<file path="src/rtl/m1_mem_stage_if.sv">
// m1_mem_stage_if: data-memory req/gnt/rvalid bus between the M1 stage and memory
interface m1_mem_stage_if #(parameter int XLEN = 32);
   logic            dmem_req;
   logic            dmem_we;
   logic [XLEN-1:0] dmem_addr;
   logic [3:0]      dmem_be;
   logic [XLEN-1:0] dmem_wdata;
   logic            dmem_gnt;
   logic            dmem_rvalid;
   logic [XLEN-1:0] dmem_rdata;
   modport master (output dmem_req, dmem_we, dmem_addr, dmem_be, dmem_wdata,
                   input dmem_gnt, dmem_rvalid, dmem_rdata);
   modport slave (input dmem_req, dmem_we, dmem_addr, dmem_be, dmem_wdata,
                  output dmem_gnt, dmem_rvalid, dmem_rdata);
endinterface

</file>
<file path="src/rtl/m1_mem_stage.sv">
// m1_mem_stage: issues data-memory accesses, aligns/extends data and registers the M1/M2 bundle
module m1_mem_stage #(parameter int XLEN = 32) (
   input  logic            clk,
   input  logic            nrst,
   input  logic            flush,
   input  logic [XLEN-1:0] pc,
   input  logic [4:0]      rd,
   input  logic [4:0]      mem_op,
   input  logic [XLEN-1:0] result,
   input  logic [XLEN-1:0] operand2,
   input  logic [2:0]      wb_src,
   m1_mem_stage_if.master  dmem,
   output logic            stall_out,
   output logic            misalign_out,
   output logic [XLEN-1:0] misalign_addr,
   output logic [XLEN-1:0] m2_pc,
   output logic [4:0]      m2_rd,
   output logic [2:0]      m2_wb_src,
   output logic [XLEN-1:0] m2_data,
   output logic            m2_valid
);
   typedef enum logic [1:0] {IDLE, REQ, WAIT, DRAIN} state_t;
   state_t r_state, w_next;
   logic w_access, w_word, w_half, w_mis, w_issue, w_mis_ev, w_cap;
   logic [XLEN-1:0] w_lane, w_load;

   assign w_access = mem_op[4];
   assign w_word   = mem_op[1];
   assign w_half   = mem_op[1:0] == 2'b01;
   assign w_mis    = w_access & ((w_half & result[0]) | (w_word & |result[1:0]));
   assign w_issue  = nrst & !flush & (r_state == IDLE) & w_access & !w_mis;
   assign w_mis_ev = !flush & (r_state == IDLE) & w_mis;

   assign dmem.dmem_we    = mem_op[3];
   assign dmem.dmem_addr  = {result[XLEN-1:2], 2'b00};
   assign dmem.dmem_be    = w_word ? 4'b1111 : (w_half ? 4'b0011 : 4'b0001) << result[1:0];
   assign dmem.dmem_wdata = w_word ? operand2 : w_half ? {2{operand2[15:0]}} : {4{operand2[7:0]}};

   assign w_lane = dmem.dmem_rdata >> {result[1:0], 3'b000};
   assign w_load = w_word ? dmem.dmem_rdata
                 : w_half ? {{16{~mem_op[2] & w_lane[15]}}, w_lane[15:0]}
                 : {{24{~mem_op[2] & w_lane[7]}}, w_lane[7:0]};

   // next state, request/stall and M1/M2 capture enable; reset inhibits any access
   always_comb begin
      w_next        = r_state;
      dmem.dmem_req = 1'b0;
      stall_out     = 1'b0;
      w_cap         = 1'b0;
      case (r_state)
         IDLE: begin
            dmem.dmem_req = w_issue;
            stall_out     = w_issue;
            w_cap         = !w_access & !flush;
            w_next        = w_issue ? (dmem.dmem_gnt ? WAIT : REQ) : IDLE;
         end
         REQ: begin
            dmem.dmem_req = !flush;
            stall_out     = !flush;
            w_next        = flush ? IDLE : dmem.dmem_gnt ? WAIT : REQ;
         end
         WAIT: begin
            stall_out = !dmem.dmem_rvalid;
            w_cap     = dmem.dmem_rvalid & !flush;
            w_next    = dmem.dmem_rvalid ? IDLE : flush ? DRAIN : WAIT;
         end
         default: begin
            stall_out = !dmem.dmem_rvalid;
            w_next    = dmem.dmem_rvalid ? IDLE : DRAIN;
         end
      endcase
      if (!nrst) begin
         dmem.dmem_req = 1'b0;
         stall_out     = 1'b0;
      end
   end

   // state register
   always_ff @(posedge clk) begin
      if (!nrst) r_state <= IDLE;
      else r_state <= w_next;
   end

   // M1/M2 boundary: live instruction on capture, bubble otherwise
   always_ff @(posedge clk) begin
      if (!nrst || !w_cap) begin
         m2_pc     <= '0;
         m2_rd     <= '0;
         m2_wb_src <= '0;
         m2_data   <= '0;
         m2_valid  <= 1'b0;
      end else begin
         m2_pc     <= pc;
         m2_rd     <= rd;
         m2_wb_src <= wb_src;
         m2_data   <= (r_state == WAIT && !mem_op[3]) ? w_load : result;
         m2_valid  <= (r_state == WAIT) | (|pc) | (|rd);
      end
   end

   // misaligned-access exception pulse and faulting address
   always_ff @(posedge clk) begin
      if (!nrst) begin
         misalign_out  <= 1'b0;
         misalign_addr <= '0;
      end else begin
         misalign_out <= w_mis_ev;
         if (w_mis_ev) misalign_addr <= result;
      end
   end
endmodule

</file>
<file path="src/flat_wrapper.sv">
// flat-port wrapper written by rule: the top's interface ports become plain ports
module m1_mem_stage_flat 
#(parameter int XLEN = 32)
  (clk, nrst, flush, pc, rd, mem_op, result, operand2, wb_src, stall_out, misalign_out, misalign_addr, m2_pc, m2_rd, m2_wb_src, m2_data, m2_valid, dmem_dmem_req, dmem_dmem_we, dmem_dmem_addr, dmem_dmem_be, dmem_dmem_wdata, dmem_dmem_gnt, dmem_dmem_rvalid, dmem_dmem_rdata);
  m1_mem_stage_if #(.XLEN(XLEN)) dmem_i ();
  input  logic clk;
  input  logic nrst;
  input  logic flush;
  input  logic [XLEN-1:0] pc;
  input  logic [4:0] rd;
  input  logic [4:0] mem_op;
  input  logic [XLEN-1:0] result;
  input  logic [XLEN-1:0] operand2;
  input  logic [2:0] wb_src;
  output logic stall_out;
  output logic misalign_out;
  output logic [XLEN-1:0] misalign_addr;
  output logic [XLEN-1:0] m2_pc;
  output logic [4:0] m2_rd;
  output logic [2:0] m2_wb_src;
  output logic [XLEN-1:0] m2_data;
  output logic m2_valid;
  output wire logic [$bits(dmem_i.dmem_req)-1:0] dmem_dmem_req;
  output wire logic [$bits(dmem_i.dmem_we)-1:0] dmem_dmem_we;
  output wire logic [$bits(dmem_i.dmem_addr)-1:0] dmem_dmem_addr;
  output wire logic [$bits(dmem_i.dmem_be)-1:0] dmem_dmem_be;
  output wire logic [$bits(dmem_i.dmem_wdata)-1:0] dmem_dmem_wdata;
  input wire logic [$bits(dmem_i.dmem_gnt)-1:0] dmem_dmem_gnt;
  input wire logic [$bits(dmem_i.dmem_rvalid)-1:0] dmem_dmem_rvalid;
  input wire logic [$bits(dmem_i.dmem_rdata)-1:0] dmem_dmem_rdata;
  assign dmem_dmem_req = dmem_i.dmem_req;
  assign dmem_dmem_we = dmem_i.dmem_we;
  assign dmem_dmem_addr = dmem_i.dmem_addr;
  assign dmem_dmem_be = dmem_i.dmem_be;
  assign dmem_dmem_wdata = dmem_i.dmem_wdata;
  assign dmem_i.dmem_gnt = dmem_dmem_gnt;
  assign dmem_i.dmem_rvalid = dmem_dmem_rvalid;
  assign dmem_i.dmem_rdata = dmem_dmem_rdata;
  m1_mem_stage #(.XLEN(XLEN)) u_core (.clk(clk), .nrst(nrst), .flush(flush), .pc(pc), .rd(rd), .mem_op(mem_op), .result(result), .operand2(operand2), .wb_src(wb_src), .dmem(dmem_i), .stall_out(stall_out), .misalign_out(misalign_out), .misalign_addr(misalign_addr), .m2_pc(m2_pc), .m2_rd(m2_rd), .m2_wb_src(m2_wb_src), .m2_data(m2_data), .m2_valid(m2_valid));
endmodule
</file>
<file path="config.mk">
export PLATFORM = asap7
export DESIGN_NAME = m1_mem_stage_flat
export DESIGN_NICKNAME = d
export VERILOG_FILES = /design/src/rtl/m1_mem_stage_if.sv /design/src/rtl/m1_mem_stage.sv /design/src/flat_wrapper.sv
export SDC_FILE = /design/constraint.sdc
export NUM_CORES = 1
export LEC_CHECK = 0
export ABC_AREA = 1
export BUFFER_PORTS_ARGS = -buffer_cell BUFx2_ASAP7_75t_R
export CORE_MARGIN = 0.75
export CORE_UTILIZATION = 48
export CORNER = TC
export CTS_BUF_LIST = BUFx8_ASAP7_75t_R
export DETAILED_ROUTE_END_ITERATION = 8
export GPL_TIMING_DRIVEN = 0
export MAX_ROUTING_LAYER = M5
export PLACE_DENSITY = 0.82
export SYNTH_ARGS = -nofsm -noshare
export SYNTH_HDL_FRONTEND = slang
export SYNTH_SLANG_ARGS = --single-unit
export TNS_END_PERCENT = 10
</file>
<file path="constraint.sdc">
# times in ps, capacitances in fF
create_clock -name clk -period 303 [get_ports clk]
set_input_delay 60.6 -clock clk [delete_from_list [all_inputs] [get_ports clk]]
set_output_delay 60.6 -clock clk [all_outputs]
set_load 0.5 [all_outputs]
</file>
==> results.ini, run 1 <==
[power]
p_clk_frac=0.295
power_density_mw_per_mm2=8270
p_leak_nw=102
intPower_mw=0.667
combinationalPowerShare=0.230
sw_frac_of_total=0.295
ir_drop_mv=4.00
power_mw=0.946
seqPwrFrac=0.476
p_sw_mw=0.279

[clock_network]
clock_latency_ps=56
cts_tree=built
cts_htree_levels=3
clkTransAtPathRegs_ps=22
cts_root_buffer=BUFx8
cts_num_sinks=108
clk_path_buf_depth=2
cts_buffers=9

[placement]
io_buffer_count=317
dp_cells=1124
gp_congestion=0.638
dpl.hpwl_um=1890

[synth]
synth_top_area_frac=0.370
synth_compound_area_frac=0.290
ys_types=29
synth_xor_area_frac=0
synth_flop_cell=DFFHQNx1
yosys.area.top_type=DFFHQNx1
async_flop_share=0
synthTopCellsByArea=DFFHQNx1, AOI21x1, INVx1, OAI21x1, BUFx2
synth-seq-area-share=0.370
synth-simple-area-share=0.183
synth_fa_ha_area_frac=0
ys_warn_count=1
synth-seq-cells=108
synthesis.area_sq_um=85.2
yosys-top-cells-count=INVx1, DFFHQNx1, BUFx2
yosysMostFrequentCell=INVx1
synth_comb_area_leader=compound AO/OA/AOI/OAI gates
avgSynthCellArea_sq_um=0.120
synthCells=708

[critical_path]
crit_required_ps=242
crit_chain=BUFx6f, INVx4, BUFx4f, BUFx2, AO21x1, AO21x1, BUFx2
start_kind=input pin
setup.worst_path.class=input pin to primary output
cpPeakStageDelay_ps=40
cp_top_family=buffers and inverters
critPathBufInv=5
cp-end-kind=primary output
r2r_start=u_core.r_state[0]
timing.critical_path.fanout_max=10
r2r_end=u_core.m2_data[6]
crit_path_top_delay_cell=BUFx2
arrival_ps=237
rr_worst_depth=8
r2r_setup_slack_ps=14

[drt]
routed.top_layer=M5
ant_nets=0
drcViolationCount=0
drt-m2-wl_um=786
m3WireLength_um=1000
wl_m4_um=315
wirelength_um=2240
firstDrtPassIters=3
wire_per_inst_um=1.95
num_vias=7071
drt-vias-per-instance=6.17
first_iter_violations=101

[timing]
period_needed_ps=297
slew_headroom=0.669
tightest_slew_ps=106
grt_setup_unrepaired=yes
setup_viol=0
finalCritPeriodShare=0.981
slew_violations=0
fmaxAchievable_mhz=3360
final_hold_viol_count=0
finClkSkew_ps=3.42

[hold_path]
hold_start=dmem_dmem_gnt
hold_class=input pin to register
whs_endpoint=u_core.r_state[0]
hold_depth=2

[cells_and_area]
stdcell_count=1146
nets=1189
fillers=981
area_growth_syn_to_layout_pct=34.2
layout-drive-gt1-share=0.480
antenna_cells=0

[floorplanning]
start_util=0.485
io_pins=323
rows=49
core_area_sq_um=176
dieHeight_um=14.8
die_area_sq_um=220
die_w_um=14.8

[job]
maxCapViolations=0

[grt]
grt_pass1_wl_um=3350
grt_max_degree=20
track_usage=0.161
grt_pass1_vias=6792
grt_overflow_total=0

[status]
status=finished clean

-- flip-flops by register name (all words and copies together) (netlist names) --
signal,count
u_core.m2_data,32
u_core.m2_pc,32
u_core.m2_rd,5
u_core.m2_valid,1
u_core.m2_wb_src,3
u_core.misalign_addr,32
u_core.misalign_out,1
u_core.r_state,2
-- power groups by stage --
stage	Sequential [mW]	Combinational, mW	Clock (mW)
6_report	0.450	0.217	0.279
5_1_grt	0.451	0.228	0.292
4_1_cts	0.450	0.217	0.280
3_5_place_dp	0.467	0.216	0
3_3_place_gp	0.467	0.215	0
2_1_floorplan	0.466	0.119	0
-- worst max-delay path by stage --
| stage | slack [ps] | end | cells past startpoint | from |
|---|---|---|---|---|
| 5_1_grt | -2 | stall_out | 6 | u_core.r_state[0] |
| 3_5_place_dp | -15 | dmem_dmem_wdata[8] | 7 | mem_op[1] |
| 2_1_floorplan | 40 | dmem_dmem_be[2] | 6 | result[0] |
| 3_3_place_gp | -16 | dmem_dmem_wdata[8] | 7 | mem_op[1] |
| 6_report | 6 | dmem_dmem_be[2] | 7 | result[0] |
| 4_1_cts | -1 | stall_out | 7 | u_core.r_state[0] |
-- worst reg2reg max path, stage delays in order, from the launching register on --
cell and delay, ps:
DFFHQNx1 62, BUFx3 24, BUFx3 17, NAND2x1 18, NOR2x1 29, BUFx2 42, BUFx2 48, OAI21x1 22
AOI21x1 14
-- placed cells by master (no fill, tap or decap) --
| cell | netlist | routed |
|---|---|---|
| OR2x2 | 2 | 2 |
| INVx1 | 137 | 136 |
| NAND2x1 | 37 | 36 |
| INVx8 | 0 | 1 |
| BUFx4f | 3 | 3 |
| NAND2x2 | 2 | 3 |
| OR4x1 | 7 | 7 |
| INVx4 | 1 | 4 |
| AOI211x1 | 25 | 25 |
| AOI221x1 | 1 | 1 |
| BUFx12f | 1 | 1 |
| BUFx6f | 9 | 9 |
| BUFx2 | 65 | 381 |
| TIELOx1 | 1 | 2 |
| OR3x1 | 9 | 9 |
| DFFHQNx1 | 108 | 107 |
| OAI21x1 | 49 | 49 |
| NOR2x1 | 34 | 34 |
| AND3x1 | 15 | 15 |
| OA21x2 | 17 | 17 |
| AOI22x1 | 7 | 7 |
| OAI22x1 | 6 | 6 |
| AO21x1 | 44 | 44 |
| INVx2 | 4 | 5 |
| NOR2x2 | 4 | 4 |
| DFFHQNx2 | 0 | 1 |
| AND2x2 | 48 | 48 |
| INVx3 | 0 | 1 |
| CKINVDCx6p67 | 0 | 1 |
| BUFx3 | 5 | 12 |
| NAND3x1 | 6 | 6 |
| NOR3x1 | 2 | 2 |
| AOI21x1 | 59 | 59 |
| BUFx8 | 0 | 9 |
| INVx5 | 0 | 1 |
-- metal layers --
layer,vias up,track usage
M1,2863,-
M2,3541,0.266
M3,522,0.240
M4,145,0.0552
M5,0,0.0435
M6,0,-
M7,-,-
-- stage by stage --
| step | cell area, sq um | util | TNS (ps) | setup WS (ps) | hold WS (ps) |
|---|---|---|---|---|---|
| floorplan | 85.2 | - | 0 | 40.2 | 51.4 |
| global placement | 111 | 0.633 | -192 | -16.1 | 52.8 |
| detailed placement | 111 | 0.633 | -179 | -15.1 | 53.1 |
| CTS | 114 | 0.648 | -1.04 | -1.04 | 11.9 |
| global route | 114 | 0.650 | -2.06 | -2.06 | 11.3 |
| finish | 114 | 0.650 | 0 | 5.72 | 13.7 |
-- logic make-up after synthesis --
group | Yosys count
other | 1
and+or+nand+nor | 166
buffers and inverters | 225
DFF | 108
AOI/OAI and AO/OA | 208
-- final cells by class --
class	instances	area [sq um]	area share
tie cells	2	0.0875	0.000765
clock buffers	9	1.57	0.0138
well taps	98	2.86	0.0250
clock inverters	7	0.933	0.00816
flip-flops and latches	108	31.5	0.276
multi-input cells	374	40.3	0.352
repair buffers	323	23.6	0.207
inverters	142	6.33	0.0554
plain buffers	83	7.10	0.0621
-- timing repair --
action | in CTS | in global routing
resized for setup | 1 | 3
setup endpoints to repair | 16 | 2
hold buffers | 0 | 0
pin swaps | 1 | 3
setup buffers | 3 | 3
cloned | 0 | 0
(Power assumes the default switching activity.)
==> run 2: changes to the inputs <==
--- a/config.mk
+++ b/config.mk
@@ -5,8 +5,8 @@
 export SDC_FILE = /design/constraint.sdc
 export NUM_CORES = 1
 export LEC_CHECK = 0
-export ABC_AREA = 1
 export BUFFER_PORTS_ARGS = -buffer_cell BUFx2_ASAP7_75t_R
+export CAP_MARGIN = 0
 export CORE_MARGIN = 0.75
 export CORE_UTILIZATION = 48
 export CORNER = TC
@@ -14,7 +14,7 @@
 export DETAILED_ROUTE_END_ITERATION = 8
 export GPL_TIMING_DRIVEN = 0
 export MAX_ROUTING_LAYER = M5
-export PLACE_DENSITY = 0.82
+export PLACE_DENSITY = 0.83
 export SYNTH_ARGS = -nofsm -noshare
 export SYNTH_HDL_FRONTEND = slang
 export SYNTH_SLANG_ARGS = --single-unit
==> run 2 against run 1 <==
Clock power hardly changed; combinational power down 9%; largest power group unchanged; first-iteration DRC count is 11% higher; cell area down 6.7%.
==> results.ini, run 2 <==
[synth]
async_flop_share=0
avgSynthCellArea_sq_um=0.117
synth_flop_cell=DFFHQNx1
yosys.area.top_type=DFFHQNx1
synthTopCellsByArea=DFFHQNx1, AND2x2, AO21x1, INVx1, BUFx2
synthesis.area_sq_um=78.0
ys_types=25
yosys-top-cells-count=INVx1, DFFHQNx1, AND2x2
synth-seq-area-share=0.404
ys_warn_count=1
synth-seq-cells=108
yosysMostFrequentCell=INVx1
synthCells=669
synth_top_area_frac=0.404

[clock_network]
cts_htree_levels=3
clkTransAtPathRegs_ps=22
cts_root_buffer=BUFx8
cts_buffers=9
cts_tree=built
cts_setup_buffers=0
clk_path_buf_depth=2
clock_latency_ps=56
cts_num_sinks=108

[critical_path]
cp-end-kind=primary output
crit_cells=6
crit_path_top_delay_cell=NOR2x1
start_kind=input pin
crit_chain=BUFx2, BUFx2, NOR2x1, AND2x2, AO21x1, BUFx2
cpPeakStageDelay_ps=39
timing.critical_path.fanout_max=10
r2r_start=u_core.r_state[1]
critPathBufInv=3
rr_worst_depth=7
r2r_setup_slack_ps=11
path_common_cell=BUFx2
setup.worst_path.class=input pin to primary output
r2r_end=u_core.m2_pc[18]
cp_top_family=buffers and inverters
arrival_ps=232
cp-startpoint=mem_op[0]
crit_end=dmem_dmem_wdata[10]
crit_required_ps=242

[hold_path]
hold_depth=2
hold_class=input pin to register

[drt]
wire_per_inst_um=1.97
first_iter_violations=112
wirelength_um=2160
firstDrtPassIters=4
num_vias=6948
drt-vias-per-instance=6.34
drcViolationCount=0
ant_nets=0

[cells_and_area]
layout-drive-gt1-share=0.605
reg_top3=u_core.m2_data: 32 flops, u_core.m2_pc: 32 flops, u_core.misalign_addr: 32 flops
regArea_sq_um=31.5
antenna_cells=0
layout_common_cells=BUFx2, INVx1, DFFHQNx1
multiInputGateArea_sq_um=34.9
nets=1145
fillers=910
final_common_cell=BUFx2
fin_util=0.677
stdcell_count=1096
area_growth_syn_to_layout_pct=36.7

[grt]
grt.m2_usage=0.258
grt_max_degree=20
grt_overflow_total=0
grt_pass1_vias=6731
grt_pass1_wl_um=3180
track_usage=0.166
use_m4=0.0659
top_usage_layer=M2
m3_usage=0.238

[floorplanning]
die_w_um=14.2
die_area_sq_um=203
io_pins=323
start_util=0.495
rows=46
core_area_sq_um=158
dieHeight_um=14.2

[power]
combinationalPowerShare=0.214
seqPwrFrac=0.487
p_sw_mw=0.251
power_density_mw_per_mm2=8680
sw_frac_of_total=0.271
intPower_mw=0.674
p_clk_frac=0.299
p_leak_nw=102
ir_drop_mv=3.74

[status]
status=finished clean

[placement]
gp_congestion=0.713
io_buffer_count=319
dpl.hpwl_um=1810
dp_cells=1081

[timing]
grt_setup_unrepaired=no
period_needed_ps=292
fmaxAchievable_mhz=3420
finClkSkew_ps=3.11
tightest_slew_ps=66.4
slew_violations=0
setup_viol=0
final_hold_viol_count=0
slew_headroom=0.792
finalCritPeriodShare=0.965

[job]
maxCapViolations=0

-- run 2: changes by cell type in the layout (fill, tap and decap cells not counted), sizes merged, moves of 21 or more --
| cell | delta |
|---|---|
| AOI21 | -59 |
| OAI21 | -49 |
| AND2 | +43 |
| OA211 | +43 |
| OA21 | +30 |
| NOR2 | -27 |
| AOI211 | -25 |
| AO21 | +22 |
| INV | -21 |
-- run 2: kinds of logic (layout without fill, tap and decap cells) --
logic type | after synthesis | after routing | share of synthesized area
simple gates | 177 | 177 | 0.201
compound gates | 180 | 180 | 0.246
buf+inv | 203 | 537 | 0.148
other cells | 1 | 2 | 0.000561
flops | 108 | 108 | 0.404
-- run 2: cell type report --
cell class	count	area share
well taps	92	0.0252
tie cells	2	0.000820
repair buffers	319	0.218
plain buffers	80	0.0577
clock buffers	9	0.0148
inverters	122	0.0500
multi-input cells	357	0.328
clock inverters	7	0.0104
flip-flops and latches	108	0.295
-- run 2: what timing repair did --
item | in CTS | in global routing
gates resized for setup | 1 | 0
hold buffers | 0 | 0
setup endpoints to repair | 10 | 0
endpoints found under the hold margin | 0 | 0
-- run 2: worst register-to-register path, delay by kind of cell (launching register included) --
kind,cells,stage delay [ps]
AO/OA/AOI/OAI,1,24
flip-flops,1,67
buffers and inverters,4,139
AND/OR/NAND/NOR,2,51
-- run 2: layer usage --
metal / wire length (um) / share of wire
M7: 0 / 0
M6: 0 / 0
M5: 198 / 0.092
M4: 321 / 0.15
M3: 895 / 0.41
M2: 746 / 0.35
-- run 2: how the worst min path moves through the flow --
stage                              from                        to  slack [ps]
2_1_floorplan                     pc[0]           u_core.m2_pc[0]          68
3_3_place_gp   u_core.misalign_addr[28]  u_core.misalign_addr[28]          82
3_5_place_dp   u_core.misalign_addr[15]  u_core.misalign_addr[15]          83
4_1_cts                       wb_src[2]       u_core.m2_wb_src[2]          19
5_1_grt                       wb_src[1]       u_core.m2_wb_src[1]          19
6_report                      wb_src[2]       u_core.m2_wb_src[2]          20
-- run 2: power by group through the flow --
stage | combinational (mW) | sequential (mW) | clock [mW]
2_1_floorplan | 0.106 | 0.467 | 0
3_3_place_gp | 0.197 | 0.467 | 0
3_5_place_dp | 0.198 | 0.468 | 0
4_1_cts | 0.199 | 0.451 | 0.277
5_1_grt | 0.208 | 0.451 | 0.291
6_report | 0.198 | 0.451 | 0.276
-- run 2: per-stage QoR --
stage | instance area [sq um] | setup TNS [ps] | setup WS [ps] | power, mW | hold WS [ps]
6_report | 107 | 0 | 10.7 | 0.925 | 20.0
5_1_grt | 107 | 0 | 1.72 | 0.949 | 18.6
4_1_cts | 107 | 0 | 12.3 | 0.927 | 19.3
3_5_place_dp | 104 | -534 | -21.1 | 0.666 | 82.5
3_3_place_gp | 104 | -500 | -18.7 | 0.664 | 82.4
2_1_floorplan | 78.1 | 0 | 23.4 | 0.572 | 67.6
==> run 3: changes to the inputs <==
==> constraint.sdc (replaced) <==
# times in ps, capacitances in fF
create_clock -name clk -period 280 [get_ports clk]
set_input_delay 56 -clock clk [delete_from_list [all_inputs] [get_ports clk]]
set_output_delay 56 -clock clk [all_outputs]
set_load 0.5 [all_outputs]
==> run 3 against run 2 <==
Sequential share of layout area is 0.056 points lower; first-iteration DRC count is 17% higher; clock power is 8.3% higher; register-to-register slack worse by 2 ps; non-clock buffer count stayed put; flip-flop and latch count stayed put; combinational power is 9% higher; power is 8.3% higher; via count is 0.50% lower; clock-buffer cell count stayed put; routed wire length stayed put; critical path depth stayed put; critical endpoint is now dmem_dmem_wdata[26]; largest cell class unchanged; highest routed layer unchanged.
==> results.ini, run 3 (synthesized netlist as in run 2, its figures left out) <==
[grt]
grt_max_degree=20
grt_pass1_vias=6736
grt_overflow_total=0
track_usage=0.166
grt_pass1_wl_um=3180

[timing]
setup_slack_ps=5.61
slew_headroom=0.796
final_hold_viol_count=0
finalCritPeriodShare=0.980
setup_viol=0
fmaxAchievable_mhz=3640
period_needed_ps=274
tightest_slew_ps=65.4
grt_setup_unrepaired=no
slew_violations=0
finClkSkew_ps=3.14
final.setup.tns_ps=0
whs_ps=15.6

[clock_network]
cts_htree_levels=3
clkTransAtPathRegs_ps=22
clk_path_buf_depth=2
clock_latency_ps=56
cts_buffers=9
cts_num_sinks=108
cts_tree=built
cts_root_buffer=BUFx8
cts_hold_buf=0
cts_setup_buffers=0

[critical_path]
setup.worst_path.class=input pin to primary output
r2r_setup_slack_ps=9
rr_worst_depth=6
cp-end-kind=primary output
r2r_end=u_core.m2_data[24]
r2r_start=u_core.r_state[0]
arrival_ps=218
timing.critical_path.fanout_max=19
crit_required_ps=224
start_kind=input pin

[placement]
io_buffer_count=319
place_area_sq_um=104
gp_congestion=0.713
pre_cts_ws_ps=-39.5
dpl.hpwl_um=1810
dp_cells=1081

[drt]
drt-m2-wl_um=750
num_vias=6913
drcViolationCount=0
wire_per_inst_um=1.97
ant_nets=0
wirelength_um=2160
first_iter_violations=131
m3WireLength_um=897
drt-vias-per-instance=6.31
wl_m4_um=317
firstDrtPassIters=4

[hold_path]
hold_depth=2
whs_endpoint=u_core.m2_wb_src[2]
hold_class=input pin to register
hold_start=wb_src[2]

[cells_and_area]
antenna_cells=0
stdcell_area_sq_um=107
fin_util=0.678
stdcell_count=1096
layout-drive-gt1-share=0.608
fillers=912
area_growth_syn_to_layout_pct=36.9
nets=1145
final_common_cell=BUFx2
layout_common_cells=BUFx2, INVx1, DFFHQNx1
reg_top3=u_core.m2_data: 32 flops, u_core.m2_pc: 32 flops, u_core.misalign_addr: 32 flops

[floorplanning]
dieHeight_um=14.2
die_w_um=14.2
start_util=0.495
rows=46
die_area_sq_um=203
core_area_sq_um=158
io_pins=323

[power]
power_density_mw_per_mm2=9380
power_mw=1.00
ir_drop_mv=4.03
p_leak_nw=103

[status]
status=finished clean

[job]
maxCapViolations=0

run 3: metal layers:
| metal | share of wire | vias up | GRT usage |
|---|---|---|---|
| M1 | - | 2771 | - |
| M2 | 0.35 | 3394 | 0.257 |
| M3 | 0.42 | 574 | 0.239 |
| M4 | 0.15 | 174 | 0.0659 |
| M5 | 0.090 | 0 | 0.0687 |
| M6 | 0 | 0 | - |
| M7 | 0 | - | - |
run 3: worst max path at each step:
| stage | start | endpoint | slack, ps | cells past startpoint |
|---|---|---|---|---|
| after global placement | mem_op[0] | u_core.misalign_addr[11] | -37 | 9 |
| after CTS | mem_op[0] | dmem_dmem_req | 2 | 7 |
| after detailed placement | mem_op[0] | u_core.misalign_addr[7] | -40 | 9 |
| after floorplan | result[0] | u_core.m2_data[22] | 5 | 7 |
| after global routing | u_core.r_state[1] | stall_out | 0.1 | 4 |
| final | mem_op[1] | dmem_dmem_wdata[26] | 6 | 6 |
run 3: timing repair:
item | in CTS | in global routing
gates cloned | 0 | 0
setup endpoints to repair | 42 | 23
resized for setup | 5 | 4
pin swaps | 0 | 1
run 3: cell type report:
class / count / area [sq um] / share of cell area
Multi-Input combinational cell: 357 / 35.1 / 0.328
Clock inverter: 7 / 1.11 / 0.0104
Sequential cell: 108 / 31.5 / 0.295
Buffer: 80 / 6.23 / 0.0583
Clock buffer: 9 / 1.57 / 0.0147
Tie cell: 2 / 0.0875 / 0.000819
Inverter: 122 / 5.35 / 0.0501
Tap cell: 92 / 2.68 / 0.0251
Timing Repair Buffer: 319 / 23.3 / 0.218
run 3: power by group:
group / switching (mW) / internal [mW] / leakage (nW) / total, mW
combinational: 0.0907 / 0.125 / 75.8 / 0.216
clock: 0.173 / 0.126 / 3.05 / 0.299
sequential: 0.00860 / 0.479 / 23.9 / 0.487
run 3: critical path, stage by stage:
cell and delay, ps:
BUFx2 15, BUFx3 27, INVx1 25, BUFx3 40
AO21x1 30, BUFx2 19
